`config.mk`:
```
export PLATFORM = ihp-sg13g2
export DESIGN_NAME = fifo_arbiter_rr
export DESIGN_NICKNAME = d
export VERILOG_FILES = /design/src/rtl/fifo_ctrl_pkg.sv /design/src/rtl/rr_arbiter_4.sv /design/src/rtl/fifo_arbiter_rr.sv
export SDC_FILE = /design/constraint.sdc
export NUM_CORES = 1
export LEC_CHECK = 0
export ABC_AREA = 1
export BUFFER_PORTS_ARGS = -buffer_cell sg13g2_buf_2
export CAP_MARGIN = 5
export CORE_MARGIN = 25
export CORE_UTILIZATION = 35
export DETAILED_ROUTE_END_ITERATION = 8
export GPL_ROUTABILITY_DRIVEN = 0
export MAX_ROUTING_LAYER = Metal4
export SLEW_MARGIN = 5
export SYNTH_ARGS = -nofsm -noshare
export SYNTH_HDL_FRONTEND = slang
export SYNTH_HIERARCHICAL = 1
export SYNTH_SLANG_ARGS = --single-unit
export TNS_END_PERCENT = 50
```
`constraint.sdc`:
```
create_clock -name clk -period 2.75 [get_ports clk]
set_input_delay 0.6875 -clock clk [delete_from_list [all_inputs] [get_ports clk]]
set_output_delay 0.6875 -clock clk [all_outputs]
set_load 0.05 [all_outputs]
```
`src/rtl/fifo_ctrl_pkg.sv`:
```
// Shared definitions for the round-robin FIFO transfer controller:
// FSM state encoding, port count and destination-field geometry.
package fifo_ctrl_pkg;

  // Number of source and destination FIFOs; the arbiter is built for exactly four.
  localparam int NUM_PORTS = 4;

  // Width of a port index (source or destination).
  localparam int IDX_W = 2;

  // The destination index occupies the DST_W most significant bits of a word.
  localparam int DST_W = 2;

  // Width of the OR-reduced error vector (four sources plus four destinations).
  localparam int ERR_W = 8;

  // Round-robin pointer value after reset, so that source 0 is searched first.
  localparam logic [IDX_W-1:0] LAST_RESET = 2'd3;

  // Controller states; the numeric values are visible on the state output.
  typedef enum logic [2:0] {
    ST_RESET  = 3'd0,
    ST_INIT   = 3'd1,
    ST_IDLE   = 3'd2,
    ST_ACTIVE = 3'd3,
    ST_ERROR  = 3'd4
  } state_e;

  // Convert a port index into a one-hot strobe vector.
  function automatic logic [NUM_PORTS-1:0] idx_to_onehot(input logic [IDX_W-1:0] idx);
    logic [NUM_PORTS-1:0] one;
    one = {{(NUM_PORTS-1){1'b0}}, 1'b1};
    return one << idx;
  endfunction

endpackage

```
`src/rtl/rr_arbiter_4.sv`:
```
// Four-way round-robin arbiter, purely combinational.
// The search starts at the requester after 'last' and wraps around, so the
// previously granted requester is reconsidered only after every other one.
module rr_arbiter_4
  import fifo_ctrl_pkg::*;
(
  input  logic [3:0] req,
  input  logic [1:0] last,
  output logic [3:0] grant,
  output logic [1:0] idx,
  output logic       any
);

  logic [1:0] cand;

  // Walk last+1 .. last+4 (mod 4) and keep the first requester found.
  always_comb begin
    grant = '0;
    idx   = last;
    any   = 1'b0;
    cand  = last;
    for (int k = 1; k <= 4; k++) begin
      cand = last + 2'(k);
      if (!any && req[cand]) begin
        any = 1'b1;
        idx = cand;
      end
    end
    if (any) begin
      grant = idx_to_onehot(idx);
    end
  end

endmodule

```
`src/rtl/fifo_arbiter_rr.sv`:
```
// Round-robin transfer controller between four source FIFOs and four
// destination FIFOs. One non-empty source is popped per cycle; the word it
// returns one cycle later is pushed to the destination named by its two MSBs.
// The controller also distributes the alto/bajo thresholds and freezes all
// traffic once any FIFO reports an error.
//
// Handshake: a pop is a single-cycle strobe that the source FIFO always
// accepts (it is only issued to a non-empty source); the source presents the
// word on src_data in the next cycle, and that same cycle carries the matching
// dst_push strobe and dst_data. Destinations never stall a push in flight:
// almost_full on any destination only prevents new pops.
module fifo_arbiter_rr
  import fifo_ctrl_pkg::*;
#(
  parameter int DATA_WIDTH = 10,
  parameter int NUM_PORTS  = fifo_ctrl_pkg::NUM_PORTS
) (
  input  logic                            clk,
  input  logic                            reset,
  input  logic                            init,
  input  logic [2:0]                      alto_in,
  input  logic [2:0]                      bajo_in,
  output logic [2:0]                      alto,
  output logic [2:0]                      bajo,
  input  logic [NUM_PORTS-1:0]            src_empty,
  input  logic [NUM_PORTS*DATA_WIDTH-1:0] src_data,
  output logic [NUM_PORTS-1:0]            src_pop,
  input  logic [NUM_PORTS-1:0]            dst_almost_full,
  output logic [NUM_PORTS-1:0]            dst_push,
  output logic [DATA_WIDTH-1:0]           dst_data,
  input  logic [ERR_W-1:0]                fifo_error,
  output logic [2:0]                      state,
  output logic                            idle
);

  // Registered state.
  state_e                state_q, state_d;
  logic [IDX_W-1:0]      last_q, last_d;
  logic                  pend_q, pend_d;
  logic [IDX_W-1:0]      pend_idx_q, pend_idx_d;
  logic [2:0]            alto_q, alto_d;
  logic [2:0]            bajo_q, bajo_d;
  logic                  idle_q, idle_d;

  // Arbiter interface.
  logic [NUM_PORTS-1:0]  req;
  logic [NUM_PORTS-1:0]  arb_grant;
  logic [IDX_W-1:0]      arb_idx;
  logic                  arb_any;

  // Qualifiers.
  logic                  any_afull;
  logic                  any_err;
  logic                  pop_fire;
  logic                  push_live;
  logic [DATA_WIDTH-1:0] pend_word;

  assign req       = ~src_empty;
  assign any_afull = |dst_almost_full;
  assign any_err   = |fifo_error;

  rr_arbiter_4 u_arb (
    .req   (req),
    .last  (last_q),
    .grant (arb_grant),
    .idx   (arb_idx),
    .any   (arb_any)
  );

  // A pop needs ACTIVE, no reconfiguration request, no almost-full anywhere
  // (the destination is not known until the word arrives) and no error this
  // cycle, so nothing new is launched on the cycle an error shows up.
  always_comb begin
    pop_fire = (state_q == ST_ACTIVE) && !init && !any_afull && !any_err && arb_any;
  end

  // Next-state selection; an error outranks every other transition except
  // leaving RESET, and ERROR is only left through reset.
  always_comb begin
    state_d = state_q;
    if (state_q == ST_RESET) begin
      state_d = ST_INIT;
    end else if (any_err) begin
      state_d = ST_ERROR;
    end else begin
      case (state_q)
        ST_INIT: begin
          if (!init) state_d = ST_IDLE;
        end
        ST_IDLE: begin
          if (init)                         state_d = ST_INIT;
          else if (arb_any && !any_afull)   state_d = ST_ACTIVE;
        end
        ST_ACTIVE: begin
          if (init)                         state_d = ST_INIT;
          else if (!arb_any || any_afull)   state_d = ST_IDLE;
        end
        default: begin
          state_d = state_q;
        end
      endcase
    end
  end

  // Pointer update and push pipeline: the granted index travels one cycle
  // alongside the pop so the returning word can be picked from the right source.
  always_comb begin
    last_d     = last_q;
    pend_d     = pop_fire;
    pend_idx_d = pend_idx_q;
    if (pop_fire) begin
      last_d     = arb_idx;
      pend_idx_d = arb_idx;
    end
  end

  // Thresholds follow the inputs for every cycle spent in INIT and hold otherwise.
  always_comb begin
    alto_d = alto_q;
    bajo_d = bajo_q;
    if (state_q == ST_INIT) begin
      alto_d = alto_in;
      bajo_d = bajo_in;
    end
    idle_d = (state_d == ST_IDLE);
  end

  // All controller flops; reset is asynchronous so a transfer in flight is
  // abandoned the moment reset rises.
  always_ff @(posedge clk or posedge reset) begin
    if (reset) begin
      state_q    <= ST_RESET;
      last_q     <= LAST_RESET;
      pend_q     <= 1'b0;
      pend_idx_q <= '0;
      alto_q     <= '0;
      bajo_q     <= '0;
      idle_q     <= 1'b0;
    end else begin
      state_q    <= state_d;
      last_q     <= last_d;
      pend_q     <= pend_d;
      pend_idx_q <= pend_idx_d;
      alto_q     <= alto_d;
      bajo_q     <= bajo_d;
      idle_q     <= idle_d;
    end
  end

  // Select the word returned by the source popped last cycle.
  always_comb begin
    pend_word = '0;
    for (int i = 0; i < NUM_PORTS; i++) begin
      if (pend_idx_q == IDX_W'(i)) begin
        pend_word = src_data[i*DATA_WIDTH +: DATA_WIDTH];
      end
    end
  end

  // A pending push completes in any state except ERROR, where it is dropped.
  always_comb begin
    push_live = pend_q && (state_q != ST_ERROR);
    dst_data  = push_live ? pend_word : '0;
    dst_push  = push_live ? idx_to_onehot(pend_word[DATA_WIDTH-1 -: DST_W]) : '0;
    src_pop   = pop_fire ? arb_grant : '0;
  end

  assign alto  = alto_q;
  assign bajo  = bajo_q;
  assign state = state_q;
  assign idle  = idle_q;

endmodule
```
==> results of run 1 <==
==> Yosys cell counts, drive strengths merged <==
cell and n:
a21oi 6, a221oi 8, a22oi 2, and4 1, buf 4, dfrbpq 15
inv 34, mux2 6, nand2 55, nand3 12, nor2 27, nor2b 8
nor3 6, o21ai 14, or3 1, xnor2 1, xor2 1
==> state kept, by name (all words and copies together) (netlist names) <==
name / cells
last_q: 2
bajo: 3
pend_q: 1
state: 3
idle: 1
pend_idx_q: 2
alto: 3
==> cells by family (layout without fill, tap and decap cells) <==
| family | after synthesis | after routing |
|---|---|---|
| AO/OA/AOI/OAI | 30 | 30 |
| flip-flops | 15 | 15 |
| XOR/XNOR | 2 | 2 |
| buffers and inverters | 38 | 144 |
| AND/OR/NAND/NOR | 110 | 110 |
| multiplexers | 6 | 6 |
==> routing by layer <==
| metal | wire length (um) | up-vias | part of all wire (%) | GRT usage (%) |
|---|---|---|---|---|
| Metal5 | 0 | - | 0 | - |
| Metal4 | 91 | 0 | 1.3 | 0 |
| Metal3 | 3220 | 18 | 46 | 8.83 |
| Metal2 | 3640 | 685 | 52 | 12.4 |
| Metal1 | - | 876 | - | - |
==> path summary, 6_finish.rpt <==
| path | end | slack (ps) | cells past startpoint |
|---|---|---|---|
| max | src_pop[0] | 170 | 17 |
| max reg2reg | pend_idx_q[0] | 870 | 18 |
| min reg2reg | last_q[1] | 290 | 2 |
| max in group asynchronous | state[2] | 1540 | 4 |
| min | last_q[1] | 290 | 2 |
| min in group asynchronous | bajo[0] | 790 | 2 |
==> cell type report <==
type	count	area, um^2
Sequential cell	15	735
Fill cell	417	3210
Clock buffer	5	72.6
Inverter	34	203
Timing Repair Buffer	104	929
Multi-Input combinational cell	148	1400
Clock inverter	1	5.44
==> layout by cell type, fill, tap and decap left out <==
| cell | Yosys | routed |
|---|---|---|
| a21oi_1 | 5 | 5 |
| a21oi_2 | 1 | 1 |
| a221oi_1 | 8 | 8 |
| a22oi_1 | 2 | 2 |
| and4_1 | 1 | 1 |
| buf_1 | 1 | 11 |
| buf_2 | 0 | 92 |
| buf_4 | 2 | 6 |
| dfrbpq_1 | 15 | 15 |
| inv_1 | 28 | 29 |
| inv_2 | 4 | 4 |
| inv_4 | 2 | 2 |
| mux2_1 | 6 | 6 |
| nand2_1 | 49 | 49 |
| nand2_2 | 6 | 6 |
| nand3_1 | 12 | 12 |
| nor2_1 | 21 | 21 |
| nor2_2 | 6 | 6 |
| nor2b_1 | 7 | 7 |
| nor2b_2 | 1 | 1 |
| nor3_1 | 2 | 2 |
| nor3_2 | 4 | 4 |
| o21ai_1 | 14 | 14 |
| or3_1 | 1 | 1 |
| xnor2_1 | 1 | 1 |
| xor2_1 | 1 | 1 |
==> critical path: stages <==
cell	delay (ps)
buf_2	50
inv_1	30
nand2_1	50
nand2_2	70
nand2_1	60
nand2_2	70
nor2b_2	60
nand2_2	80
nand3_1	70
inv_2	30
nor3_2	80
nand3_1	100
inv_1	50
nand3_1	80
buf_4	100
nor2b_1	60
buf_2	150
==> power breakdown <==
group	internal, mW	total (mW)	switching [mW]
logic	0.0411	0.0768	0.0356
clock network	0.0675	0.117	0.0490
registers	0.292	0.293	0.00131
==> flow_metrics.env, run 1 <==
export IMPL_run_status="completed"
export IMPL_clockBufferDepth=2
export IMPL_nNetsFinal=373
export IMPL_n_antenna_cell=0
export IMPL_drt_antenna_violating_nets=0
export IMPL_grt_start_max_net_pins=9
export IMPL_portBuffers=92
export IMPL_hold_path_class="flip-flop to flip-flop"
export IMPL_clock_sinks=15
export IMPL_relSlewSlack_pct=84.5
export IMPL_viasPerCell=5.14
export IMPL_synth_fp_nets=266
export IMPL_cts_root_buf="buf_4"
export IMPL_synth_top_cell_area_share_pct=30.4
export IMPL_ctsResizeCount=0
export IMPL_tap_cells=0
export IMPL_timing_fmax_mhz=388
export IMPL_synth_compound_area_share_pct=13.4
export IMPL_synthMuxAreaShare_pct=4.50
export IMPL_die_w_um=133
export IMPL_numCtsBuffers=5
export IMPL_power_density_nw_per_um2=146
export IMPL_routed_wl_mm=6.95
export IMPL_peakVddDrop_mv=2.12
export IMPL_critPathRequiredTime_ps=2060
export IMPL_synthCells=201
export IMPL_yosysTopAreaCell="dfrbpq_1"
export IMPL_drv_cap=0
export IMPL_cts_tree="built"
export IMPL_synth_comb_area_leader="simple AND/OR/NAND/NOR gates"
export IMPL_overflow=0
export IMPL_antenna_found_initial=0
export IMPL_synth_xor_area_share_pct=1.20
export IMPL_finalInstanceArea_um2=3340
export IMPL_timing_setup_tns_ps=0
export IMPL_avgSynthCellArea_um2=12.0
export IMPL_path_class="primary input to output pin"
export IMPL_ios=93
export IMPL_synth_distinct_cells=26
export IMPL_finish_utilization_pct=51.0
export IMPL_timing_rr_start="last_q[0]"
export IMPL_ys_seq_area_share_pct=30.4
export IMPL_h_tree_depth=2
export IMPL_cts_hold_buf=0
export IMPL_dpl_cell_area_um2=3240
export IMPL_drv_fanout=0
export IMPL_critical_path_arrival_ps=1890
export IMPL_skew_ps=2.78
export IMPL_grt_pass1_wl_mm=10.3
export IMPL_first_global_vias=1596
export IMPL_worstSetupStartpointType="primary input"
export IMPL_worstMarginPinSlew_ps=389
export IMPL_final_cell_count_no_fill=307
export IMPL_hp_start="last_q[1]"
export IMPL_finalMaxSlewViolations=0
export IMPL_cp_startpoint="src_empty[2]"
export IMPL_grt_total_usage_pct=7.23
export IMPL_route_vias_total=1579
export IMPL_hold_viol=0
export IMPL_synthTopCellsByArea="dfrbpq_1 (30%), nand2_1 (15%), inv_1 (6.3%), nor2_1 (6.3%), o21ai_1 (5.3%)"
export IMPL_initial_utilization_pct=36.9
export IMPL_min_period_over_period_pct=93.7
export IMPL_place_ws_ps=119
export IMPL_drt_pass1_iterations=4
export IMPL_whs_ps=291
export IMPL_post_dp_hpwl_mm=6.24
export IMPL_clock_latency_ps=180
export IMPL_die_area_um2=17700
export IMPL_rows=21
export IMPL_syn2layout_area_growth_pct=38.3
export IMPL_yosys_area_share_simple_pct=38.7
export IMPL_setup_violations=0
export IMPL_syn_area_um2=2420
export IMPL_post_cts_setup_buffers=0
export IMPL_total_power_uw=487
export IMPL_setup_ws_ps=174
export IMPL_worstSetupEndpointType="output pin"
export IMPL_first_iter_violations=86
export IMPL_clk_pin_slew_ps=30
export IMPL_yosys_warnings=4
export IMPL_core_area_um2=6550
export IMPL_period_needed_ps=2580
export IMPL_path_max_fanout=5
export IMPL_ys_seq_elements=15
export IMPL_drc=0
export IMPL_p_leak_nw=215
export IMPL_dp_cells=299
export IMPL_drive_gt1_share_pct=39.7
export IMPL_wl_per_cell_um=22.6
export IMPL_die_y_um=133
Note: power is estimated with default switching activity, not from simulation.
==> run 2: changes to the inputs <==
--- a/config.mk
+++ b/config.mk
@@ -8,6 +8,7 @@
 export ABC_AREA = 1
 export BUFFER_PORTS_ARGS = -buffer_cell sg13g2_buf_2
 export CAP_MARGIN = 5
+export CORE_ASPECT_RATIO = 0.8
 export CORE_MARGIN = 25
 export CORE_UTILIZATION = 35
 export DETAILED_ROUTE_END_ITERATION = 8
==> flow_metrics.env, run 2 (synthesized netlist as in run 1, its figures left out) <==
export IMPL_path_buf_inv=6
export IMPL_antenna_found_initial=0
export IMPL_worstSetupEndpointType="output pin"
export IMPL_whs_path_depth=2
export IMPL_r2r_end="last_q[0]"
export IMPL_hold_path_class="flip-flop to flip-flop"
export IMPL_rows=19
export IMPL_cts_hold_buf=0
export IMPL_routed_wl_mm=6.81
export IMPL_initial_utilization_pct=36.5
export IMPL_path_max_fanout=5
export IMPL_fillers=423
export IMPL_p_leak_nw=220
export IMPL_setup_violations=0
export IMPL_grt_start_max_net_pins=9
export IMPL_nNetsFinal=371
export IMPL_finish_utilization_pct=50.4
export IMPL_critPathMaxStageDelay_ps=150
export IMPL_hp_start="last_q[1]"
export IMPL_tap_cells=0
export IMPL_timing_fmax_mhz=391
export IMPL_timing_setup_tns_ps=0
export IMPL_viasPerCell=4.98
export IMPL_relSlewSlack_pct=87.3
export IMPL_numCtsBuffers=5
export IMPL_layout_common_cells="buf_2 (91), nand2_1 (49), inv_1 (29)"
export IMPL_rsz0062_at_grt="no"
export IMPL_route_metal3_wl_mm=3.91
export IMPL_n_antenna_cell=0
export IMPL_rrSetupSlack_ps=930
export IMPL_skew_ps=1.25
export IMPL_drive_gt1_share_pct=40.0
export IMPL_drc=0
export IMPL_hold_viol=0
export IMPL_die_area_um2=17800
export IMPL_wl_metal2_mm=2.86
export IMPL_first_global_vias=1608
export IMPL_die_y_um=124
export IMPL_ios=93
export IMPL_die_w_um=143
export IMPL_worstMarginPinSlew_ps=319
export IMPL_slowest_stage="buf_2"
export IMPL_route_vias_total=1520
export IMPL_drv_cap=0
export IMPL_clk_pin_slew_ps=30
export IMPL_route_metal4_wl_um=34
export IMPL_final_cell_count_no_fill=305
export IMPL_wl_per_cell_um=22.3
export IMPL_path_class="primary input to output pin"
export IMPL_power_density_nw_per_um2=146
export IMPL_reg2regPathDepth=19
export IMPL_core_area_um2=6620
export IMPL_run_status="completed"
export IMPL_hold_end="last_q[1]"
export IMPL_dp_cells=298
export IMPL_finalMaxSlewViolations=0
export IMPL_min_period_over_period_pct=93.1
export IMPL_clock_sinks=15
export IMPL_first_iter_violations=78
export IMPL_timing_rr_start="last_q[0]"
export IMPL_crit_family="simple AND/OR/NAND/NOR gates"
export IMPL_drv_fanout=0
export IMPL_period_needed_ps=2560
export IMPL_clock_latency_ps=180
export IMPL_cts_root_buf="buf_4"
export IMPL_total_power_uw=486
export IMPL_worstSetupStartpointType="primary input"
export IMPL_overflow=0
export IMPL_cts_tree="built"
export IMPL_critical_path_arrival_ps=1870
export IMPL_mostFrequentLayoutCell="buf_2"
export IMPL_clockBufferDepth=2
export IMPL_post_dp_hpwl_mm=6.07
export IMPL_critPathRequiredTime_ps=2060
export IMPL_drt_antenna_violating_nets=0
export IMPL_path_cells="buf_2, inv_1, nand2_1, nand2_1, nand2_1, nand2_2, nor2b_2, nand2_2, nand3_1, inv_2, nor3_2, nand3_1, inv_1, nand3_1, buf_4, nor2b_1, buf_2"
export IMPL_peakVddDrop_mv=1.44
export IMPL_drt_pass1_iterations=4
export IMPL_h_tree_depth=2
export IMPL_cp_startpoint="src_empty[0]"
export IMPL_grt_pass1_wl_mm=9.90
export IMPL_routed_top_layer="Metal4"
export IMPL_portBuffers=92
export IMPL_grt_total_usage_pct=6.93
export IMPL_syn2layout_area_growth_pct=37.9
## run 2: changes by cell type in the layout (fill, tap and decap cells not counted), sizes merged
cell / delta
buf: -2
## run 2: timing repair
action | in CTS | in global routing
hold endpoints to repair | 0 | 0
endpoints found under the setup margin | 0 | 4
gates resized for setup | 0 | 1
setup buffers | 0 | 1
## run 2: worst max path at each step
stage | to | depth (start not counted) | slack [ps]
floorplan | src_pop[0] | 15 | 90
global placement | src_pop[2] | 16 | 180
detailed placement | src_pop[0] | 16 | 120
CTS | src_pop[0] | 16 | 120
global route | src_pop[2] | 17 | 2
finish | src_pop[0] | 17 | 190
## run 2: layout make-up
cell class | count | area [um^2] | share of cell area (%)
clock buffer | 5 | 72.6 | 2.18
clock inverter | 1 | 5.44 | 0.163
inverter | 34 | 203 | 6.10
multi-input combinational | 148 | 1400 | 41.9
sequential | 15 | 735 | 22.0
timing repair buffer | 102 | 920 | 27.6
## run 2: stage by stage
stage	worst slack, ps	instance area [um^2]	hold slack (ps)
2_1_floorplan	87.2	2420	268
3_3_place_gp	177	3240	283
3_5_place_dp	121	3240	284
4_1_cts	121	3310	293
5_1_grt	1.81	3330	316
6_report	190	3330	290
## run 2: power by group
group	internal [mW]	switching, mW
Sequential	0.292	0.00120
Clock	0.0675	0.0484
Combinational	0.0409	0.0355
Total	0.400	0.0851
## run 2: metal layers
metal | vias up | GRT usage, %
Metal5 | - | -
Metal4 | 0 | 0
Metal3 | 10 | 9.99
Metal2 | 644 | 9.99
Metal1 | 866 | -
## run 2: tightest hold or removal path: cells and delay by family, from the launching register on
kind | cells | cell delay (ps)
DFF | 1 | 180
and+or+nand+nor | 1 | 40
AOI/OAI and AO/OA | 1 | 40
